### src/rtl/ysyx_040729_mmio_pkg.sv
// rtl/ysyx_040729_mmio_pkg.sv - shared FSM type, size encodings and width defaults for the MMIO master
package ysyx_040729_mmio_pkg;

  localparam int DEF_DATA_WIDTH = 64;
  localparam int DEF_ADDR_WIDTH = 16;
  localparam int DEF_RD_LATENCY = 1;

  // req_size[1:0] is log2 of the byte count; req_size[SZ_U_BIT] selects zero-extension
  localparam logic [1:0] SZ_B = 2'd0;
  localparam logic [1:0] SZ_H = 2'd1;
  localparam logic [1:0] SZ_W = 2'd2;
  localparam logic [1:0] SZ_D = 2'd3;
  localparam int SZ_U_BIT = 2;

  typedef enum logic [1:0] {
    ST_IDLE,
    ST_ISSUE,
    ST_WAIT,
    ST_RESP
  } state_t;

  function automatic logic [2:0] size_mask(input logic [1:0] sz);
    case (sz)
      SZ_B:    size_mask = 3'b000;
      SZ_H:    size_mask = 3'b001;
      SZ_W:    size_mask = 3'b011;
      default: size_mask = 3'b111;
    endcase
  endfunction

endpackage

### src/rtl/ysyx_040729_mmio_if.sv
// rtl/ysyx_040729_mmio_if.sv - CPU request/response and responder bus signals of the MMIO master
interface ysyx_040729_mmio_if import ysyx_040729_mmio_pkg::*; #(
  parameter int DATA_WIDTH = DEF_DATA_WIDTH,
  parameter int ADDR_WIDTH = DEF_ADDR_WIDTH
);

  logic                  req_valid;
  logic                  req_ready;
  logic [ADDR_WIDTH-1:0] req_addr;
  logic [DATA_WIDTH-1:0] req_wdata;
  logic                  req_wen;
  logic [2:0]            req_size;

  logic                  resp_valid;
  logic                  resp_ready;
  logic [DATA_WIDTH-1:0] resp_rdata;
  logic                  resp_err;

  logic                  bus_sel;
  logic                  bus_wen;
  logic [ADDR_WIDTH-1:0] bus_addr;
  logic [DATA_WIDTH-1:0] bus_wdata;
  logic [2:0]            bus_size;
  logic [DATA_WIDTH-1:0] bus_rdata;

  modport master (
    input  req_valid, req_addr, req_wdata, req_wen, req_size,
    output req_ready,
    output resp_valid, resp_rdata, resp_err,
    input  resp_ready,
    output bus_sel, bus_wen, bus_addr, bus_wdata, bus_size,
    input  bus_rdata
  );

  modport slave (
    output req_valid, req_addr, req_wdata, req_wen, req_size,
    input  req_ready,
    input  resp_valid, resp_rdata, resp_err,
    output resp_ready,
    input  bus_sel, bus_wen, bus_addr, bus_wdata, bus_size,
    output bus_rdata
  );

endinterface

### src/rtl/ysyx_040729_mmio_align_chk.sv
// rtl/ysyx_040729_mmio_align_chk.sv - combinational natural-alignment test of a request address
module ysyx_040729_mmio_align_chk import ysyx_040729_mmio_pkg::*; (
  input  logic [2:0] addr_lo,
  input  logic [1:0] size,
  output logic       misaligned
);

  assign misaligned = |(addr_lo & size_mask(size));

endmodule

### src/rtl/ysyx_040729_mmio_master.sv
// rtl/ysyx_040729_mmio_master.sv - single-outstanding MMIO bus master
// YSYX_040729_MMIO_ALIGN_CHECK_EN: answer misaligned requests with resp_err instead of issuing them
module ysyx_040729_mmio_master import ysyx_040729_mmio_pkg::*; #(
  parameter int DATA_WIDTH = DEF_DATA_WIDTH,
  parameter int ADDR_WIDTH = DEF_ADDR_WIDTH,
  parameter int RD_LATENCY = DEF_RD_LATENCY
) (
  input logic                 clock,
  input logic                 reset,
  ysyx_040729_mmio_if.master  mmio
);

  localparam logic [2:0] LAST_WAIT = 3'(RD_LATENCY - 1);

  state_t                state_q;
  state_t                state_d;
  logic [2:0]            wait_cnt_q;
  logic                  wait_last;
  logic                  req_ready_c;
  logic                  resp_valid_c;
  logic                  bus_sel_c;
  logic                  accept;
  logic                  go_resp_direct;

  logic [ADDR_WIDTH-1:0] addr_q;
  logic [DATA_WIDTH-1:0] wdata_q;
  logic                  wen_q;
  logic [2:0]            size_q;
  logic [DATA_WIDTH-1:0] rdata_q;

  assign wait_last = (wait_cnt_q == LAST_WAIT);
  assign accept    = mmio.req_valid && req_ready_c;

`ifdef YSYX_040729_MMIO_ALIGN_CHECK_EN
  logic misaligned;
  logic err_q;

  ysyx_040729_mmio_align_chk u_align_chk (
    .addr_lo    (mmio.req_addr[2:0]),
    .size       (mmio.req_size[1:0]),
    .misaligned (misaligned)
  );

  assign go_resp_direct = misaligned;

  always_ff @(posedge clock or negedge reset) begin
    if (!reset) begin
      err_q <= 1'b0;
    end else if (accept) begin
      err_q <= misaligned;
    end
  end

  assign mmio.resp_err = err_q;
`else
  assign go_resp_direct = 1'b0;
  assign mmio.resp_err  = 1'b0;
`endif

  always_ff @(posedge clock or negedge reset) begin
    if (!reset) begin
      state_q <= ST_IDLE;
    end else begin
      state_q <= state_d;
    end
  end

  always_comb begin
    state_d      = state_q;
    req_ready_c  = 1'b0;
    resp_valid_c = 1'b0;
    bus_sel_c    = 1'b0;
    unique case (state_q)
      ST_IDLE: begin
        req_ready_c = 1'b1;
        if (mmio.req_valid) begin
          state_d = go_resp_direct ? ST_RESP : ST_ISSUE;
        end
      end
      ST_ISSUE: begin
        bus_sel_c = 1'b1;
        state_d   = wen_q ? ST_RESP : ST_WAIT;
      end
      ST_WAIT: begin
        if (wait_last) begin
          state_d = ST_RESP;
        end
      end
      ST_RESP: begin
        resp_valid_c = 1'b1;
        if (mmio.resp_ready) begin
          state_d = ST_IDLE;
        end
      end
      default: state_d = ST_IDLE;
    endcase
  end

  // Saturates at LAST_WAIT so the 3-bit counter cannot wrap even with RD_LATENCY = 7
  always_ff @(posedge clock or negedge reset) begin
    if (!reset) begin
      wait_cnt_q <= 3'd0;
    end else if (state_q == ST_ISSUE) begin
      wait_cnt_q <= 3'd0;
    end else if (state_q == ST_WAIT && !wait_last) begin
      wait_cnt_q <= wait_cnt_q + 3'd1;
    end
  end

  always_ff @(posedge clock or negedge reset) begin
    if (!reset) begin
      addr_q  <= '0;
      wdata_q <= '0;
      wen_q   <= 1'b0;
      size_q  <= 3'd0;
    end else if (accept) begin
      addr_q  <= mmio.req_addr;
      wdata_q <= mmio.req_wdata;
      wen_q   <= mmio.req_wen;
      size_q  <= mmio.req_size;
    end
  end

  // Cleared on acceptance so writes and error responses return zero data
  always_ff @(posedge clock or negedge reset) begin
    if (!reset) begin
      rdata_q <= '0;
    end else if (accept) begin
      rdata_q <= '0;
    end else if (state_q == ST_WAIT && wait_last) begin
      rdata_q <= mmio.bus_rdata;
    end
  end

  assign mmio.req_ready  = req_ready_c;
  assign mmio.resp_valid = resp_valid_c;
  assign mmio.resp_rdata = rdata_q;
  assign mmio.bus_sel    = bus_sel_c;
  assign mmio.bus_wen    = wen_q;
  assign mmio.bus_addr   = addr_q;
  assign mmio.bus_wdata  = wdata_q;
  assign mmio.bus_size   = size_q;

endmodule
### src/flat_wrapper.sv
// flat-port wrapper written by rule: the top's interface ports become plain ports
module ysyx_040729_mmio_master_flat import ysyx_040729_mmio_pkg::*;
#(
  parameter int DATA_WIDTH = DEF_DATA_WIDTH,
  parameter int ADDR_WIDTH = DEF_ADDR_WIDTH,
  parameter int RD_LATENCY = DEF_RD_LATENCY
)
  (clock, reset, mmio_req_valid, mmio_req_addr, mmio_req_wdata, mmio_req_wen, mmio_req_size, mmio_req_ready, mmio_resp_valid, mmio_resp_rdata, mmio_resp_err, mmio_resp_ready, mmio_bus_sel, mmio_bus_wen, mmio_bus_addr, mmio_bus_wdata, mmio_bus_size, mmio_bus_rdata);
  ysyx_040729_mmio_if #(.DATA_WIDTH(DATA_WIDTH), .ADDR_WIDTH(ADDR_WIDTH)) mmio_i ();
  input logic clock;
  input logic reset;
  input wire logic [$bits(mmio_i.req_valid)-1:0] mmio_req_valid;
  input wire logic [$bits(mmio_i.req_addr)-1:0] mmio_req_addr;
  input wire logic [$bits(mmio_i.req_wdata)-1:0] mmio_req_wdata;
  input wire logic [$bits(mmio_i.req_wen)-1:0] mmio_req_wen;
  input wire logic [$bits(mmio_i.req_size)-1:0] mmio_req_size;
  output wire logic [$bits(mmio_i.req_ready)-1:0] mmio_req_ready;
  output wire logic [$bits(mmio_i.resp_valid)-1:0] mmio_resp_valid;
  output wire logic [$bits(mmio_i.resp_rdata)-1:0] mmio_resp_rdata;
  output wire logic [$bits(mmio_i.resp_err)-1:0] mmio_resp_err;
  input wire logic [$bits(mmio_i.resp_ready)-1:0] mmio_resp_ready;
  output wire logic [$bits(mmio_i.bus_sel)-1:0] mmio_bus_sel;
  output wire logic [$bits(mmio_i.bus_wen)-1:0] mmio_bus_wen;
  output wire logic [$bits(mmio_i.bus_addr)-1:0] mmio_bus_addr;
  output wire logic [$bits(mmio_i.bus_wdata)-1:0] mmio_bus_wdata;
  output wire logic [$bits(mmio_i.bus_size)-1:0] mmio_bus_size;
  input wire logic [$bits(mmio_i.bus_rdata)-1:0] mmio_bus_rdata;
  assign mmio_i.req_valid = mmio_req_valid;
  assign mmio_i.req_addr = mmio_req_addr;
  assign mmio_i.req_wdata = mmio_req_wdata;
  assign mmio_i.req_wen = mmio_req_wen;
  assign mmio_i.req_size = mmio_req_size;
  assign mmio_req_ready = mmio_i.req_ready;
  assign mmio_resp_valid = mmio_i.resp_valid;
  assign mmio_resp_rdata = mmio_i.resp_rdata;
  assign mmio_resp_err = mmio_i.resp_err;
  assign mmio_i.resp_ready = mmio_resp_ready;
  assign mmio_bus_sel = mmio_i.bus_sel;
  assign mmio_bus_wen = mmio_i.bus_wen;
  assign mmio_bus_addr = mmio_i.bus_addr;
  assign mmio_bus_wdata = mmio_i.bus_wdata;
  assign mmio_bus_size = mmio_i.bus_size;
  assign mmio_i.bus_rdata = mmio_bus_rdata;
  ysyx_040729_mmio_master #(.DATA_WIDTH(DATA_WIDTH), .ADDR_WIDTH(ADDR_WIDTH), .RD_LATENCY(RD_LATENCY)) u_core (.clock(clock), .reset(reset), .mmio(mmio_i));
endmodule
### config.mk
export PLATFORM = ihp-sg13g2
export DESIGN_NAME = ysyx_040729_mmio_master_flat
export DESIGN_NICKNAME = d
export VERILOG_FILES = /design/src/rtl/ysyx_040729_mmio_pkg.sv /design/src/rtl/ysyx_040729_mmio_if.sv /design/src/rtl/ysyx_040729_mmio_align_chk.sv /design/src/rtl/ysyx_040729_mmio_master.sv /design/src/flat_wrapper.sv
export SDC_FILE = /design/constraint.sdc
export NUM_CORES = 1
export LEC_CHECK = 0
export ABC_AREA = 1
export BUFFER_PORTS_ARGS = -buffer_cell sg13g2_buf_4
export CAP_MARGIN = 20
export CORE_MARGIN = 24
export CORE_UTILIZATION = 52
export DETAILED_ROUTE_END_ITERATION = 8
export GPL_TIMING_DRIVEN = 0
export HOLD_SLACK_MARGIN = 0.05
export MAX_ROUTING_LAYER = Metal4
export PLACE_DENSITY = 0.84
export SKIP_CTS_REPAIR_TIMING = 1
export SYNTH_ARGS = -nofsm -noshare
export SYNTH_HDL_FRONTEND = slang
export SYNTH_SLANG_ARGS = --single-unit
### constraint.sdc
create_clock -name clock -period 1.7 [get_ports clock]
set_input_delay 0.425 -clock clock [delete_from_list [all_inputs] [get_ports clock]]
set_output_delay 0.425 -clock clock [all_outputs]
set_load 0.01 [all_outputs]
### ihp-sg13g2_excerpts/config.mk
# Excerpt of ihp-sg13g2/config.mk
# The design's config.mk overrides what is set with ?=.
export DONT_USE_CELLS += \
sg13g2_lgcp_1 \
sg13g2_sighold \
sg13g2_slgcp_1 \
sg13g2_dfrbp_2
export IO_PLACER_V ?= Metal2
export IO_PLACER_H ?= Metal3
export CORE_MARGIN ?= 17.5
export PLACE_DENSITY ?= 0.65
export MIN_ROUTING_LAYER    ?= Metal2
export MAX_ROUTING_LAYER    ?= Metal5
### ihp-sg13g2_excerpts/tech.lef
# Excerpt of ihp-sg13g2/lef/sg13g2_tech.lef
LAYER Metal1
  TYPE ROUTING ;
  DIRECTION HORIZONTAL ;
  PITCH 0.42 ;
  WIDTH 0.16 ;
END Metal1
LAYER Metal2
  TYPE ROUTING ;
  DIRECTION VERTICAL ;
  PITCH 0.48 ;
  WIDTH 0.20 ;
END Metal2
LAYER Metal3
  TYPE ROUTING ;
  DIRECTION HORIZONTAL ;
  PITCH 0.42 ;
  WIDTH 0.20 ;
END Metal3
LAYER Metal4
  TYPE ROUTING ;
  DIRECTION VERTICAL ;
  PITCH 0.48 ;
  WIDTH 0.20 ;
END Metal4
LAYER Metal5
  TYPE ROUTING ;
  DIRECTION HORIZONTAL ;
  PITCH 0.42 ;
  WIDTH 0.20 ;
END Metal5
# Excerpt of ihp-sg13g2/lef/sg13g2_stdcell.lef
SITE CoreSite
  CLASS CORE ;
  SIZE 0.48 BY 3.78 ;
END CoreSite
### ihp-sg13g2_excerpts/setRC.tcl
# Excerpt of ihp-sg13g2/setRC.tcl
# Resistance in kohm and capacitance in pF, per um of wire. Final timing uses extracted values instead.
set_layer_rc -layer Metal2 -resistance 2.53519E-03 -capacitance 1.69121E-04
set_layer_rc -layer Metal3 -resistance 1.54329E-03 -capacitance 1.82832E-04
set_layer_rc -layer Metal4 -resistance 6.31424E-04 -capacitance 1.66454E-04
set_layer_rc -layer Metal5 -resistance 6.84051E-04 -capacitance 8.57431E-05
set_wire_rc -signal -resistance 2.07259E-03 -capacitance 1.73072E-04
set_wire_rc -clock -resistance 2.48603E-03 -capacitance 1.44812E-04
### ihp-sg13g2_excerpts/cells.lib
/* Excerpt of the cell library that the flow read, with its values unchanged. Cells: for some kinds
   of gate, the type with the most instances after synthesis (run 1). It also covers part of the
   worst setup path after layout (run 1). Some of that path's arcs have their delay table, with only
   the index points near the path's slews and loads. Of an arc's conditions, only those that set its
   delay on the path are kept. Everything else is left out. */
/* ihp-sg13g2/lib/sg13g2_stdcell_typ_1p20V_25C.lib */
library (sg13g2_stdcell_typ_1p20V_25C) {
  delay_model : table_lookup;
  capacitive_load_unit (1,pf);
  leakage_power_unit : "1pW";
  time_unit : "1ns";
  voltage_unit : "1V";
  nom_temperature : 25;
  nom_voltage : 1.2;
  operating_conditions (sg13g2_stdcell_typ_1p20V_25C) {
    process : 1;
    temperature : 25;
    voltage : 1.2;
  }
  lu_table_template (TIMING_DELAY_7x7ds1) {
    variable_1 : input_net_transition;
    variable_2 : total_output_net_capacitance;
  }
  cell (sg13g2_buf_1) {
    area : 7.2576;
    pin (X) {
      direction : "output";
      function : "A";
      timing () {
        related_pin : "A";
        timing_sense : positive_unate;
        timing_type : combinational;
        cell_rise (TIMING_DELAY_7x7ds1) {
          index_1 ("0.0186, 0.0966");
          index_2 ("0.0234, 0.039, 0.0648, 0.108");
          values ( \
            "0.115315, 0.158891, 0.230819, 0.350969", \
            "0.149228, 0.192875, 0.26469, 0.385024" \
          );
        }
      }
    }
    pin (A) {
      direction : "input";
      capacitance : 0.00226339;
      rise_capacitance : 0.00229273;
      fall_capacitance : 0.00223405;
    }
  }
  cell (sg13g2_buf_4) {
    area : 14.5152;
    pin (X) {
      direction : "output";
      function : "A";
      timing () {
        related_pin : "A";
        timing_sense : positive_unate;
        timing_type : combinational;
        cell_rise (TIMING_DELAY_7x7ds1) {
          index_1 ("0.0186, 0.0966");
          index_2 ("0.001, 0.0936");
          values ( \
            "0.0708627, 0.146472", \
            "0.112562, 0.189354" \
          );
        }
      }
    }
    pin (A) {
      direction : "input";
      capacitance : 0.00370215;
      rise_capacitance : 0.0038592;
      fall_capacitance : 0.00354511;
    }
  }
  cell (sg13g2_buf_8) {
    area : 23.5872;
    pin (X) {
      direction : "output";
      function : "A";
      timing () {
        related_pin : "A";
        timing_sense : positive_unate;
        timing_type : combinational;
        cell_rise (TIMING_DELAY_7x7ds1) {
          index_1 ("0.0186, 0.0966, 0.174, 0.3294");
          index_2 ("0.001, 0.1872");
          values ( \
            "0.0558704, 0.128711", \
            "0.0936785, 0.167695", \
            "0.118276, 0.194256", \
            "0.153844, 0.234287" \
          );
        }
      }
    }
    pin (A) {
      direction : "input";
      capacitance : 0.00856578;
      rise_capacitance : 0.00870885;
      fall_capacitance : 0.00842272;
    }
  }
  cell (sg13g2_dfrbpq_1) {
    area : 48.9888;
    cell_leakage_power : 510.516;
    pin (Q) {
      direction : "output";
      function : "IQ";
      timing () {
        related_pin : "CLK";
        timing_sense : non_unate;
        timing_type : rising_edge;
        cell_rise (TIMING_DELAY_7x7ds1) {
          index_1 ("0.0186, 0.0966");
          index_2 ("0.001, 0.0234, 0.039");
          values ( \
            "0.156312, 0.221556, 0.264872", \
            "0.193883, 0.259702, 0.303134" \
          );
        }
      }
    }
    pin (CLK) {
      direction : "input";
      capacitance : 0.00276968;
      rise_capacitance : 0.00296935;
      fall_capacitance : 0.00253673;
    }
    pin (D) {
      direction : "input";
      capacitance : 0.00141962;
      rise_capacitance : 0.00140953;
      fall_capacitance : 0.00142972;
    }
    pin (RESET_B) {
      direction : "input";
      capacitance : 0.00508666;
      rise_capacitance : 0.00509659;
      fall_capacitance : 0.00507838;
    }
    ff (IQ,IQN) {
      clear : "RESET_B'";
      clocked_on : "CLK";
      next_state : "D";
    }
  }
  cell (sg13g2_mux2_1) {
    area : 18.144;
    cell_leakage_power : 246.339;
    pin (X) {
      direction : "output";
      function : "(!S*A0)+(S*A1)";
      timing () {
        related_pin : "S";
        timing_sense : negative_unate;
        timing_type : combinational;
        when : "(A0 * !A1)";
        cell_fall (TIMING_DELAY_7x7ds1) {
          index_1 ("0.174, 0.3294");
          index_2 ("0.001, 0.0234");
          values ( \
            "0.193266, 0.259153", \
            "0.223782, 0.289763" \
          );
        }
      }
    }
    pin (A0) {
      direction : "input";
      capacitance : 0.00278055;
      rise_capacitance : 0.00282301;
      fall_capacitance : 0.00273808;
    }
    pin (A1) {
      direction : "input";
      capacitance : 0.00288461;
      rise_capacitance : 0.0029269;
      fall_capacitance : 0.00284232;
    }
    pin (S) {
      direction : "input";
      capacitance : 0.00505031;
      rise_capacitance : 0.00509659;
      fall_capacitance : 0.00500403;
    }
  }
  cell (sg13g2_nand2_1) {
    area : 7.2576;
    pin (Y) {
      direction : "output";
      function : "!(A*B)";
      timing () {
        related_pin : "A";
        timing_sense : negative_unate;
        timing_type : combinational;
        cell_rise (TIMING_DELAY_7x7ds1) {
          index_1 ("0.0186, 0.0966");
          index_2 ("0.001, 0.0234");
          values ( \
            "0.022718, 0.0868603", \
            "0.0437056, 0.129513" \
          );
        }
      }
    }
    pin (A) {
      direction : "input";
      capacitance : 0.00288593;
      rise_capacitance : 0.00292764;
      fall_capacitance : 0.00284422;
    }
    pin (B) {
      direction : "input";
      capacitance : 0.00297812;
      rise_capacitance : 0.00309603;
      fall_capacitance : 0.0028602;
    }
  }
  cell (sg13g2_nand3_1) {
    area : 9.072;
    cell_leakage_power : 87.1848;
    pin (Y) {
      direction : "output";
      function : "!(A*B*C)";
    }
    pin (A) {
      direction : "input";
      capacitance : 0.00287977;
      rise_capacitance : 0.00291574;
      fall_capacitance : 0.0028438;
    }
    pin (B) {
      direction : "input";
      capacitance : 0.00300949;
      rise_capacitance : 0.00311491;
      fall_capacitance : 0.00290407;
    }
    pin (C) {
      direction : "input";
      capacitance : 0.00297917;
      rise_capacitance : 0.00310025;
      fall_capacitance : 0.00285809;
    }
  }
  cell (sg13g2_nor2_2) {
    area : 10.8864;
    pin (Y) {
      direction : "output";
      function : "!(A+B)";
      timing () {
        related_pin : "B";
        timing_sense : negative_unate;
        timing_type : combinational;
        cell_fall (TIMING_DELAY_7x7ds1) {
          index_1 ("0.0186, 0.0966");
          index_2 ("0.001, 0.0234");
          values ( \
            "0.0197571, 0.0476104", \
            "0.0386333, 0.0870498" \
          );
        }
      }
    }
    pin (A) {
      direction : "input";
      capacitance : 0.00580332;
      rise_capacitance : 0.0057576;
      fall_capacitance : 0.00584904;
    }
    pin (B) {
      direction : "input";
      capacitance : 0.00560432;
      rise_capacitance : 0.00575112;
      fall_capacitance : 0.00545751;
    }
  }
}
# --- Use of the excerpt's cells after synthesis (run 1) ---
synth_cells_by_type:
  columns: ["cell_type", "n", "total_area_um2"]
  rows:
  - ["dfrbpq_1", 153, 7495.3]
  - ["nand3_1", 130, 1179.4]
  - ["mux2_1", 84, 1524.1]
  - ["nand2_1", 73, 529.8]
  - ["buf_4", 15, 217.7]
  - ["buf_8", 8, 188.7]
  - ["buf_1", 3, 21.8]
  - ["nor2_2", 2, 21.8]
  - ["types not in the excerpt (10)", 37, 299.3]
  - ["total", 505, 11477.9]

# --- Cell delays on the worst setup path of the routed design (run 1) ---
# Extracted parasitics: loads include the wires, and delays are computed at the effective capacitance, not at the whole load.
layout_path_start:
  kind: "reg2reg"
  launch_clk_at_ns: 0.3642
layout_path_arcs:
  columns: ["cell_type", "arc", "edge_in_out", "input_wire_delay_ns", "input_transition_ns", "fanout", "load_cap_pF", "arc_delay_ns"]
  rows:
  - ["dfrbpq_1", "CLK -> Q", "rise -> rise", 0.0000, 0.0254, 1, 0.0043, 0.1692]
  - ["buf_4", "A -> X", "rise -> rise", 0.0000, 0.0289, 6, 0.0307, 0.1005]
  - ["nor2_2", "B -> Y", "rise -> fall", 0.0004, 0.0460, 3, 0.0140, 0.0467]
  - ["nand2_1", "A -> Y", "fall -> rise", 0.0001, 0.0446, 1, 0.0046, 0.0412]
  - ["buf_4", "A -> X", "rise -> rise", 0.0000, 0.0329, 4, 0.0321, 0.1038]
  - ["buf_8", "A -> X", "rise -> rise", 0.0005, 0.0475, 3, 0.0310, 0.0814]
  - ["buf_1", "A -> X", "rise -> rise", 0.0004, 0.0292, 8, 0.0798, 0.2754]
  - ["buf_8", "A -> X", "rise -> rise", 0.0001, 0.3278, 3, 0.0202, 0.1617]
  - ["buf_1", "A -> X", "rise -> rise", 0.0003, 0.0378, 8, 0.0618, 0.2304]
  - ["mux2_1", "S -> X", "rise -> fall", 0.0007, 0.2555, 1, 0.0082, 0.2305]
layout_path_end:
  arrival_ns: 1.8076
  t_required_ns: 1.9414
  setup_slack_ns: 0.1338

==> summary.md, run 1 <==
| Metric | Value |
|---|---|
| Combined area of all synthesized cells | 0.01148 sq mm |
| Post-synthesis xor/xnor area fraction | 0% |
| Share of post-route cells with drive strength above 1 | 42.12% |
| Mean post-synth cell area | 22.73 sq um |
| Clock Tree Root | sg13g2_buf_8 |
| Tap Cells | 0 |
| Cells taking the most area after synthesis | sg13g2_dfrbpq_1 (65%), sg13g2_mux2_1 (13%), sg13g2_nand3_1 (10%) |
| Die Area | 0.03864 sq mm |
| Wire length reported by the detailed router | 34.59 mm |
| Main combinational cell family by area after synthesis | simple AND/OR/NAND/NOR gates |
| Total global routing track utilization | 16.37% |
| Register share of total power | 46.2% |
| Routed vias/inst | 5.883 |
| Startpoint of the worst-slack reg-to-reg timing path | u_core.state_q[0] |
| Synthesis-to-finish area growth | 55.61% |
| Largest vdd supply drop | 11.33 mV |
| TritonCTS clock tree | built |
| Simple-Gate Fraction of Synth Area | 15.76% |
| Cell class contributing the biggest share of worst-path delay | buffers and inverters |
| Final Critical Period | 1566 ps |
| Switching fraction of total power | 24.21% |
| Number of max-fanout violations in the final report | 1 |
| Detailed-route DRC error count | 0 |
| Cell with the largest stage delay on the worst path | sg13g2_buf_1 |
| Critical Path Sink Type | flop |
| Post-route cell area | 0.01786 sq mm |
| Die Span X | 196.6 um |
| Hold path start | mmio_bus_rdata[46] |
| Number of sinks on the clock net | 153 |
| Buffer and inverter count on the worst path | 6 |
| CTS Buf Count | 49 |
| Highest-count cells in the layout ignoring fill and taps | sg13g2_buf_4 (317), sg13g2_dfrbpq_1 (153), sg13g2_nand3_1 (130) |
| Worst Setup Path Type | reg -> reg |
| Router iterations before antenna repair | 4 |
| Compound-gate portion of the synthesized area | 0.3316% |
| Number of antenna-violating nets in the routed design | 0 |
| Max Transition Viols Final | 0 |
| Mapped Cells | 505 |
| Cell internal power dissipation | 13030 uW |
| Delay contributed by the slowest stage of the critical path | 280 ps |
| Startpoint Class | flop |
| H-tree depth reported by CTS | 5 |
| Core Box Area | 0.02130 sq mm |
| Series of cell instances along the critical path | buf_4 > nor2_2 > nand2_1 > buf_4 > buf_8 > buf_1 > buf_8 > buf_1 > mux2_1 |
| Antenna violations before repair | 0 |
| Number of setup violations in the final report | 0 |
| Die extent in y | 196.6 um |
| Gp weighted congestion | 0.7828 |
| Pin count of the biggest net entering global routing | 17 |
| PD cells | 962.4 mW/mm^2 |
| Clock skew | 5.399 ps |
| Hold crit path type | in -> reg |
| Max-capacitance violation count | 0 |
| Worst skew pair latency | 370 ps |
| Share of synthesized area spent on multiplexers | 13.28% |
| Number of inserted diodes | 0 |
| Synth warn | 1 |
| Register area share after synthesis | 65.30% |
| Unique cell type count in the Yosys netlist | 18 |
| Period utilisation layout | 92.13% |
| Boundary pin count | 304 |
| Top fanout value on the critical path | 8 |
| Max-Slew Margin vs Limit | 86.92% |
| Number of placement rows | 38 |
| Result of the run | complete, but fails checks |
| Post-DP Area | 0.01632 sq mm |
| Iter 0 DRT Violations | 312 |
| Maximum count of clock buffers along a single path | 3 |
| Syn nets | 657 |
| Post-synth top area share | 65.30% |
| Number of nets in the finished design | 1073 |
| Violated checks | max-fanout violations |
| Effective utilization at floorplan | 53.87% |
| Switching power | 4162 uW |
| WP data arrival | 1810 ps |
| Synth Flop Type | sg13g2_dfrbpq_1 |
| Gr ovfl total | 0 |
| Data required time at the worst endpoint | 1940 ps |
| Wire length of the first global-routing pass | 50.14 mm |
| Share of power burned in combinational logic | 30.3% |
| Input/output buffers | 302 |
| Cell type contributing the most total cell area after synthesis | sg13g2_dfrbpq_1 |
| Clock edge transition at the registers on the reported setup and hold paths | 30 ps |
| Power Total | 17190 uW |
| Max Fclk | 638.5 MHz |
| DR vias | 5448 |
| Register bit count reported by yosys | 153 |
| Number of failing hold endpoints at the final stage | 0 |
| Slew of the pin with the lowest slew margin | 327.9 ps |
| Leading cell type in the layout, fill and taps excluded | sg13g2_buf_4 |
| Detailed placer's ending HPWL | 26.62 mm |
| Vias in the first global route | 5975 |
| Fraction of power consumed by the clock network | 23.5% |
| Setup repair after global routing missed its margin | false |
| Routed length per instance | 37.35 um |
| Leakage | 0.4289 uW |
| Critical path startpoint | u_core.state_q[0] |
## power groups by stage
stage / Clock, uW / Combinational, uW / Sequential (uW)
after detailed placement: 0 / 5150 / 7920
after global routing: 4240 / 5580 / 8040
after global placement: 0 / 4900 / 7860
final: 4040 / 5210 / 7940
after CTS: 4070 / 5240 / 7940
after floorplan: 0 / 1810 / 8090
## cells in the mapped netlist (2+ instances only)
cell type,number
sg13g2_dfrbpq_1,153
sg13g2_mux2_1,84
sg13g2_nand2_1,73
sg13g2_buf_4,15
sg13g2_buf_1,3
sg13g2_o21ai_1,2
sg13g2_buf_2,14
sg13g2_nor2_2,2
sg13g2_nor3_1,3
sg13g2_nor2_1,4
sg13g2_buf_8,8
sg13g2_nand3_1,130
sg13g2_inv_1,9
## worst register-to-register path, stage by stage, from the launching register on
cell	delay [ps]
sg13g2_dfrbpq_1	170
sg13g2_buf_4	100
sg13g2_nor2_2	50
sg13g2_nand2_1	40
sg13g2_buf_4	100
sg13g2_buf_8	80
sg13g2_buf_1	280
sg13g2_buf_8	160
sg13g2_buf_1	230
sg13g2_mux2_1	230
## layer usage
| metal | GRT usage (%) | part of all wire (%) | wire length (um) | vias to the layer above |
|---|---|---|---|---|
| Metal1 | - | - | - | 2712 |
| Metal2 | 29.63 | 53 | 18390 | 2622 |
| Metal3 | 18.66 | 45 | 15630 | 114 |
| Metal4 | 0.1822 | 1.7 | 571 | 0 |
| Metal5 | - | 0 | 0 | - |
## state kept, by name (all words and copies together) (netlist names)
name	cells
u_core.mmio.bus_wen	1
u_core.mmio.bus_wdata	64
u_core.state_q	2
u_core.mmio.bus_size	3
u_core.mmio.bus_addr	16
u_core.mmio.resp_rdata	64
u_core.wait_cnt_q	3
## layout make-up
type                            instances  area (sq um)
Buffer                                 40         555.2
Clock buffer                           49          1504
Clock inverter                          7         38.10
Fill cell                             663          3444
Inverter                                9         48.99
Multi-Input combinational cell        302          3371
Sequential cell                       153          7495
Tie cell                                1         7.258
Timing Repair Buffer                  365          4841
## logic make-up (layout without fill, tap and decap cells)
group                  after synthesis  in the layout
multiplexers                        84             84
AO/OA/AOI/OAI                        4              4
other                                1              1
AND/OR/NAND/NOR                    214            214
buffers and inverters               49            470
flip-flops                         153            153
## stage by stage
stage,hold WS [ps],cells,worst slack [ps],util (%),TNS (ps)
after floorplan,294.4,505,695.7,-,0
after global placement,283.0,807,74.43,74.45,0
after detailed placement,285.1,870,-14.28,76.60,-99.95
after CTS,210.4,926,133.9,83.84,0
after global routing,214.4,926,51.02,83.84,0
final,231.0,926,133.8,83.84,0
## path summary, 6_finish.rpt
kind | slack [ps] | endpoint | cells after the start
max | 130 | u_core.mmio.bus_wdata[56] | 9
min | 230 | u_core.mmio.resp_rdata[46] | 3
max reg2reg | 130 | u_core.mmio.bus_wdata[56] | 9
min reg2reg | 290 | u_core.mmio.resp_rdata[37] | 2
max in group asynchronous | 540 | u_core.mmio.resp_rdata[2] | 5
min in group asynchronous | 540 | u_core.wait_cnt_q[2] | 3
Note: power is estimated with default switching activity, not from simulation.
==> run 2: changes to the inputs <==
--- a/config.mk
+++ b/config.mk
@@ -8,13 +8,15 @@
 export ABC_AREA = 1
 export BUFFER_PORTS_ARGS = -buffer_cell sg13g2_buf_4
 export CAP_MARGIN = 20
+export CELL_PAD_IN_SITES_DETAIL_PLACEMENT = 2
+export CELL_PAD_IN_SITES_GLOBAL_PLACEMENT = 2
 export CORE_MARGIN = 24
-export CORE_UTILIZATION = 52
+export CORE_UTILIZATION = 34
 export DETAILED_ROUTE_END_ITERATION = 8
 export GPL_TIMING_DRIVEN = 0
 export HOLD_SLACK_MARGIN = 0.05
 export MAX_ROUTING_LAYER = Metal4
-export PLACE_DENSITY = 0.84
+export PLACE_DENSITY = 0.83
 export SKIP_CTS_REPAIR_TIMING = 1
 export SYNTH_ARGS = -nofsm -noshare
 export SYNTH_HDL_FRONTEND = slang
==> summary.md, run 2 (synthesis gave the netlist of run 1 again) <==
| Metric | Value |
|---|---|
| Leading cell type in the layout, fill and taps excluded | sg13g2_buf_4 |
| Startpoint Class | flop |
| CTS Buf Count | 49 (unchanged) |
| Final Critical Period | 1485 ps (-81.29 ps) |
| Share of power burned in combinational logic | 30.7% (+0.4 points) |
| Input/output buffers | 302 (unchanged) |
| H-tree depth reported by CTS | 5 (unchanged) |
| Vias in the first global route | 6143 (+2.8%) |
| Effective utilization at floorplan | 35.23% (-19 points) |
| Delay contributed by the slowest stage of the critical path | 260 ps (-20 ps) |
| Antenna violations before repair | 0 (unchanged) |
| Die Span X | 231.7 um (+18%) |
| Wire length of the first global-routing pass | 56.58 mm (+13%) |
| Switching fraction of total power | 24.77% (+0.55 points) |
| Post-route cell area | 0.01786 sq mm (about the same) |
| Die Area | 0.05370 sq mm (+39%) |
| Number of failing hold endpoints at the final stage | 0 (unchanged) |
| Result of the run | complete, but fails checks |
| DR vias | 5349 (-1.8%) |
| WP data arrival | 1720 ps (-90 ps) |
| Area taken by multi-input logic gates | 0.003371 sq mm (unchanged) |
| Router iterations before antenna repair | 4 (unchanged) |
| Hold crit path type | in -> reg |
| Count of placed standard cells in the final layout, fillers left out | 926 (unchanged) |
| Fraction of power consumed by the clock network | 23.6% (about the same) |
| Number of inserted diodes | 0 (unchanged) |
| Detailed placer's ending HPWL | 30.61 mm (+15%) |
| Routed length per instance | 42.09 um (+13%) |
| Detailed-route DRC error count | 0 (unchanged) |
| Final hold slack | 219.0 ps (-11.98 ps) |
| Final-layout fill cell count | 1857 (+180%) |
| Grt Metal2 use | 24.32% (-5.3 points) |
| Tap Cells | 0 (unchanged) |
| Area taken by flip-flops and latches | 0.007495 sq mm (unchanged) |
| Number of placement rows | 47 (+24%) |
| Period utilisation layout | 87.35% (-4.8 points) |
| Number of sinks on the clock net | 153 (unchanged) |
| Max-capacitance violation count | 0 (unchanged) |
| Metal3 usage | 15.07% (-3.6 points) |
| Max Fclk | 673.4 MHz (+5.5%) |
| Max-Slew Margin vs Limit | 88.06% (+1.1 points) |
| Max Transition Viols Final | 0 (unchanged) |
| Number of placed instances with taps included | 870 (unchanged) |
| Core Box Area | 0.03258 sq mm (+53%) |
| Cell internal power dissipation | 13030 uW (about the same) |
| Total global routing track utilization | 13.29% (-3.1 points) |
| Worst skew pair latency | 380 ps (about the same) |
| Cell class contributing the biggest share of worst-path delay | buffers and inverters |
| Setup repair after global routing missed its margin | false |
| Clock skew | 22.85 ps (+17.45 ps) |
| Maximum count of clock buffers along a single path | 3 (unchanged) |
| Gp weighted congestion | 0.7892 (+0.82%) |
| Violated checks | max-fanout violations |
| Share of post-route cells with drive strength above 1 | 42.22% (+0.11 points) |
| Iter 0 DRT Violations | 271 (-13%) |
| Utilization after layout | 54.83% (-29 points) |
| Leakage | 1.084 uW (+150%) |
| Clock Tree Root | sg13g2_buf_8 |
| Synthesis-to-finish area growth | 55.63% (about the same) |
| Die extent in y | 231.7 um (+18%) |
| Worst Setup Path Type | reg -> reg |
| Pin count of the biggest net entering global routing | 17 (unchanged) |
| Gr ovfl total | 0 (unchanged) |
| Buffer and inverter count on the worst path | 6 (unchanged) |
| Boundary pin count | 304 (unchanged) |
| Largest vdd supply drop | 12.27 mV (+8.2%) |
| Wire length reported by the detailed router | 38.98 mm (+13%) |
| Number of nets in the finished design | 1073 (unchanged) |
| Post-DP Area | 0.01632 sq mm (unchanged) |
| PD cells | 969.7 mW/mm^2 (+0.75%) |
| Power Total | 17320 uW (+0.76%) |
| Global-route layer with the greatest usage | Metal2 |
| Number of max-fanout violations in the final report | 1 (unchanged) |
| Series of cell instances along the critical path | buf_4 > nor2_2 > nand2_1 > buf_4 > buf_8 > buf_1 > buf_2 > buf_1 > nand3_1 > nand2_1 |
| Top fanout value on the critical path | 8 (unchanged) |
| Metal4 demand-to-capacity share in global routing | 0% (-0.18 points) |
| Clock edge transition at the registers on the reported setup and hold paths | 20 ps (about the same) |
| Data required time at the worst endpoint | 1940 ps (about the same) |
| Critical Path Sink Type | flop |
| Switching power | 4290 uW (+3.1%) |
| Number of antenna-violating nets in the routed design | 0 (unchanged) |
| Routed vias/inst | 5.776 (-1.8%) |
| Slew of the pin with the lowest slew margin | 299.4 ps (-28.45 ps) |
| Cell with the largest stage delay on the worst path | sg13g2_buf_1 |
| Register share of total power | 45.7% (-0.5 points) |
| Highest-count cells in the layout ignoring fill and taps | sg13g2_buf_4 (317), sg13g2_dfrbpq_1 (153), sg13g2_nand3_1 (130) |
| Number of setup violations in the final report | 0 (unchanged) |
| TritonCTS clock tree | built |
[run 2: cell type report]
cell class                      instances  area share (%)
Timing Repair Buffer                  365           27.11
Clock inverter                          7          0.2133
Sequential cell                       153           41.96
Tie cell                                1         0.04063
Multi-Input combinational cell        302           18.87
Inverter                                9          0.2743
Clock buffer                           49           8.421
Buffer                                 40           3.108
[run 2: worst register-to-register path: cells and delay by family (launching register included)]
kind | cells | stage delay, ps
buf+inv | 6 | 920
simple gates | 4 | 290
flops | 1 | 170
[run 2: stage by stage]
step | TNS [ps] | setup slack [ps]
after floorplan | 0 | 695.7
after global placement | -85.72 | -8.164
after detailed placement | -3691 | -105.0
after CTS | 0 | 51.94
after global routing | 0 | 52.32
final | 0 | 215.0
[run 2: path summary, 6_finish.rpt]
path / startpoint / end / slack, ps / cells after the start
worst max-delay path: u_core.state_q[0] / u_core.mmio.resp_rdata[26] / 220 / 10
worst min-delay path: mmio_bus_rdata[57] / u_core.mmio.resp_rdata[57] / 220 / 3
worst max register to register: u_core.state_q[0] / u_core.mmio.resp_rdata[26] / 220 / 10
worst min register to register: u_core.mmio.resp_rdata[41] / u_core.mmio.resp_rdata[41] / 300 / 2
max in group asynchronous: reset / u_core.mmio.resp_rdata[3] / 540 / 5
min in group asynchronous: reset / u_core.wait_cnt_q[0] / 410 / 2
[run 2: power by group through the flow]
stage	Sequential, uW	Clock (uW)	Combinational [uW]
4_1_cts	7950	4120	5400
3_3_place_gp	7860	0	5010
2_1_floorplan	8090	0	1810
3_5_place_dp	7940	0	5300
5_1_grt	8070	4300	5720
6_report	7920	4080	5320
[run 2: layer usage]
layer | vias to the layer above | wire, um
Metal1 | 2700 | -
Metal4 | 0 | 153
Metal5 | - | 0
Metal2 | 2622 | 21400
Metal3 | 27 | 17420
==> run 3: changes to the inputs <==
--- a/config.mk
+++ b/config.mk
@@ -16,7 +16,7 @@
 export GPL_TIMING_DRIVEN = 0
 export HOLD_SLACK_MARGIN = 0.05
 export MAX_ROUTING_LAYER = Metal4
-export PLACE_DENSITY = 0.83
+export PLACE_DENSITY = 0.94
 export SKIP_CTS_REPAIR_TIMING = 1
 export SYNTH_ARGS = -nofsm -noshare
 export SYNTH_HDL_FRONTEND = slang
==> summary.md, run 3 (synthesis gave the netlist of run 1 again) <==
| Metric | Value |
|---|---|
| Delay contributed by the slowest stage of the critical path | 260 ps (about the same) |
| Routed length on Metal2 | 20.80 mm (-2.8%) |
| Gp weighted congestion | 0.7589 (-3.8%) |
| Switching fraction of total power | 24.66% (-0.10 points) |
| Final-layout fill cell count | 1842 (-0.81%) |
| Clock Tree Root | sg13g2_buf_8 |
| Detailed-route DRC error count | 0 (unchanged) |
| Max-capacitance violation count | 0 (unchanged) |
| Number of inserted diodes | 0 (unchanged) |
| Max Transition Viols Final | 0 (unchanged) |
| TritonCTS clock tree | built |
| Number of sinks on the clock net | 153 (unchanged) |
| Number of setup violations in the final report | 0 (unchanged) |
| PD cells | 967.5 mW/mm^2 (-0.23%) |
| Clock skew | 7.628 ps (-15.23 ps) |
| CTS Buf Count | 49 (unchanged) |
| Top fanout value on the critical path | 8 (unchanged) |
| Cell internal power dissipation | 13030 uW (about the same) |
| Critical Path Sink Type | flop |
| Router iterations before antenna repair | 4 (unchanged) |
| Max-Slew Margin vs Limit | 87.98% (about the same) |
| Cell class contributing the biggest share of worst-path delay | buffers and inverters |
| Routed wire length on Metal4 | 376 um (+150%) |
| Clock edge transition at the registers on the reported setup and hold paths | 30 ps (about the same) |
| Total global routing track utilization | 13.13% (-0.16 points) |
| Antenna violations before repair | 0 (unchanged) |
| Worst Setup Path Type | reg -> reg |
| Fraction of power consumed by the clock network | 23.6% (about the same) |
| Tap Cells | 0 (unchanged) |
| Buffer and inverter count on the worst path | 6 (unchanged) |
| Die extent in y | 231.7 um (unchanged) |
| Highest-count cells in the layout ignoring fill and taps | sg13g2_buf_4 (317), sg13g2_dfrbpq_1 (153), sg13g2_nand3_1 (130) |
| Result of the run | complete, but fails checks |
| Switching power | 4266 uW (-0.56%) |
| Share of power burned in combinational logic | 30.7% (about the same) |
| Max Fclk | 663.5 MHz (-1.5%) |
| WP data arrival | 1750 ps (+30 ps) |
| Cell with the largest stage delay on the worst path | sg13g2_buf_1 |
| Worst skew pair latency | 370 ps (about the same) |
| Number of placement rows | 47 (unchanged) |
| Routed vias/inst | 5.819 (+0.74%) |
| Final critical-path setup slack | 192.9 ps (-22.16 ps) |
| Die Span X | 231.7 um (unchanged) |
| Series of cell instances along the critical path | buf_4 > nor2_2 > nand2_1 > buf_4 > buf_8 > buf_1 > buf_2 > buf_1 > nand3_1 > nand2_1 |
| Leading cell type in the layout, fill and taps excluded | sg13g2_buf_4 |
| Number of nets in the finished design | 1075 (+0.19%) |
| Routed length per instance | 42.09 um (about the same) |
| Input/output buffers | 302 (unchanged) |
| Share of post-route cells with drive strength above 1 | 42.13% (-0.091 points) |
| Wire length reported by the detailed router | 39.06 mm (+0.21%) |
| Largest vdd supply drop | 10.75 mV (-12%) |
| Number of max-fanout violations in the final report | 1 (unchanged) |
| Slew of the pin with the lowest slew margin | 301.5 ps (+2.064 ps) |
| Violated checks | max-fanout violations |
| Boundary pin count | 304 (unchanged) |
| Maximum count of clock buffers along a single path | 3 (unchanged) |
| Wire length of the first global-routing pass | 55.78 mm (-1.4%) |
| Register share of total power | 45.7% (about the same) |
| Effective utilization at floorplan | 35.23% (unchanged) |
| DR vias | 5400 (+0.95%) |
| Leakage | 1.085 uW (+0.13%) |
| Summed negative setup slack over all endpoints | 0 ps (unchanged) |
| Worst Setup Slack post-DPL | -118.4 ps (-13.40 ps) |
| Startpoint Class | flop |
| Iter 0 DRT Violations | 255 (-5.9%) |
| Final Critical Period | 1507 ps (+22.16 ps) |
| H-tree depth reported by CTS | 5 (unchanged) |
| Highest layer used for signal routing | Metal4 |
| Pin count of the biggest net entering global routing | 17 (unchanged) |
| Setup repair after global routing missed its margin | false |
| Gr ovfl total | 0 (unchanged) |
| Core Box Area | 0.03258 sq mm (unchanged) |
| Data required time at the worst endpoint | 1940 ps (about the same) |
| Synthesis-to-finish area growth | 55.75% (about the same) |
| Detailed placer's ending HPWL | 31.35 mm (+2.4%) |
| Number of antenna-violating nets in the routed design | 0 (unchanged) |
| Vias in the first global route | 6188 (+0.73%) |
| Number of failing hold endpoints at the final stage | 0 (unchanged) |
| Hold crit path type | in -> reg |
| Die Area | 0.05370 sq mm (unchanged) |
| Metal3 wirelength from detailed routing | 17.89 mm (+2.7%) |
| Power Total | 17300 uW (-0.15%) |
| Period utilisation layout | 88.65% (+1.3 points) |
-- run 3: cell types whose count changed in the layout (fill, tap and decap cells not counted) --
cell	delta
sg13g2_buf_1	+2
-- run 3: worst register-to-register path: stages (launching register included) --
cell and delay, ps:
sg13g2_dfrbpq_1 170, sg13g2_buf_4 100, sg13g2_nor2_2 50, sg13g2_nand2_1 60
sg13g2_buf_4 130, sg13g2_buf_8 90, sg13g2_buf_1 260, sg13g2_buf_2 180
sg13g2_buf_1 180, sg13g2_nand3_1 130, sg13g2_nand2_1 50
-- run 3: worst paths after layout --
path	endpoint	startpoint	depth (start not counted)	slack, ps
worst max-delay path	u_core.mmio.resp_rdata[32]	u_core.state_q[0]	10	190
worst min-delay path	u_core.mmio.resp_rdata[38]	mmio_bus_rdata[38]	3	230
worst min register to register	u_core.mmio.resp_rdata[54]	u_core.mmio.resp_rdata[54]	2	290
min in group asynchronous	u_core.mmio.resp_rdata[24]	reset	2	420
worst max register to register	u_core.mmio.resp_rdata[32]	u_core.state_q[0]	10	190
max in group asynchronous	u_core.state_q[0]	reset	5	480
-- run 3: layout make-up --
type                    count  area, sq um  area share [%]
flip-flops and latches    153         7495           41.93
repair buffers            367         4857           27.17
multi-input cells         302         3371           18.86
clock buffers              49         1504           8.414
plain buffers              40        555.2           3.106
inverters                   9        48.99          0.2740
clock inverters             7        38.10          0.2131
tie cells                   1        7.258         0.04060
-- run 3: per-layer routing --
metal   GRT usage [%]  up-vias
Metal3          15.35       49
Metal1              -     2712
Metal5              -        -
Metal4              0        0
Metal2          23.44     2639
-- run 3: through the flow --
stage               cell area [sq um]  cells  util [%]  hold slack, ps
finish                          17880    928     54.88           230.0
global route                    17880    928     54.88           211.8
CTS                             17880    928     54.87           209.8
detailed placement              16330    872     50.14           288.9
global placement                15860    807     48.69           282.4
floorplan                       11480    505         -           294.4
-- run 3: power groups by stage --
stage                     Clock [uW]  Combinational, uW  Sequential [uW]
after floorplan                    0               1810             8090
after CTS                       4110               5410             7930
final                           4080               5310             7910
after detailed placement           0               5350             7930
after global placement             0               5020             7850
after global routing            4290               5740             8030
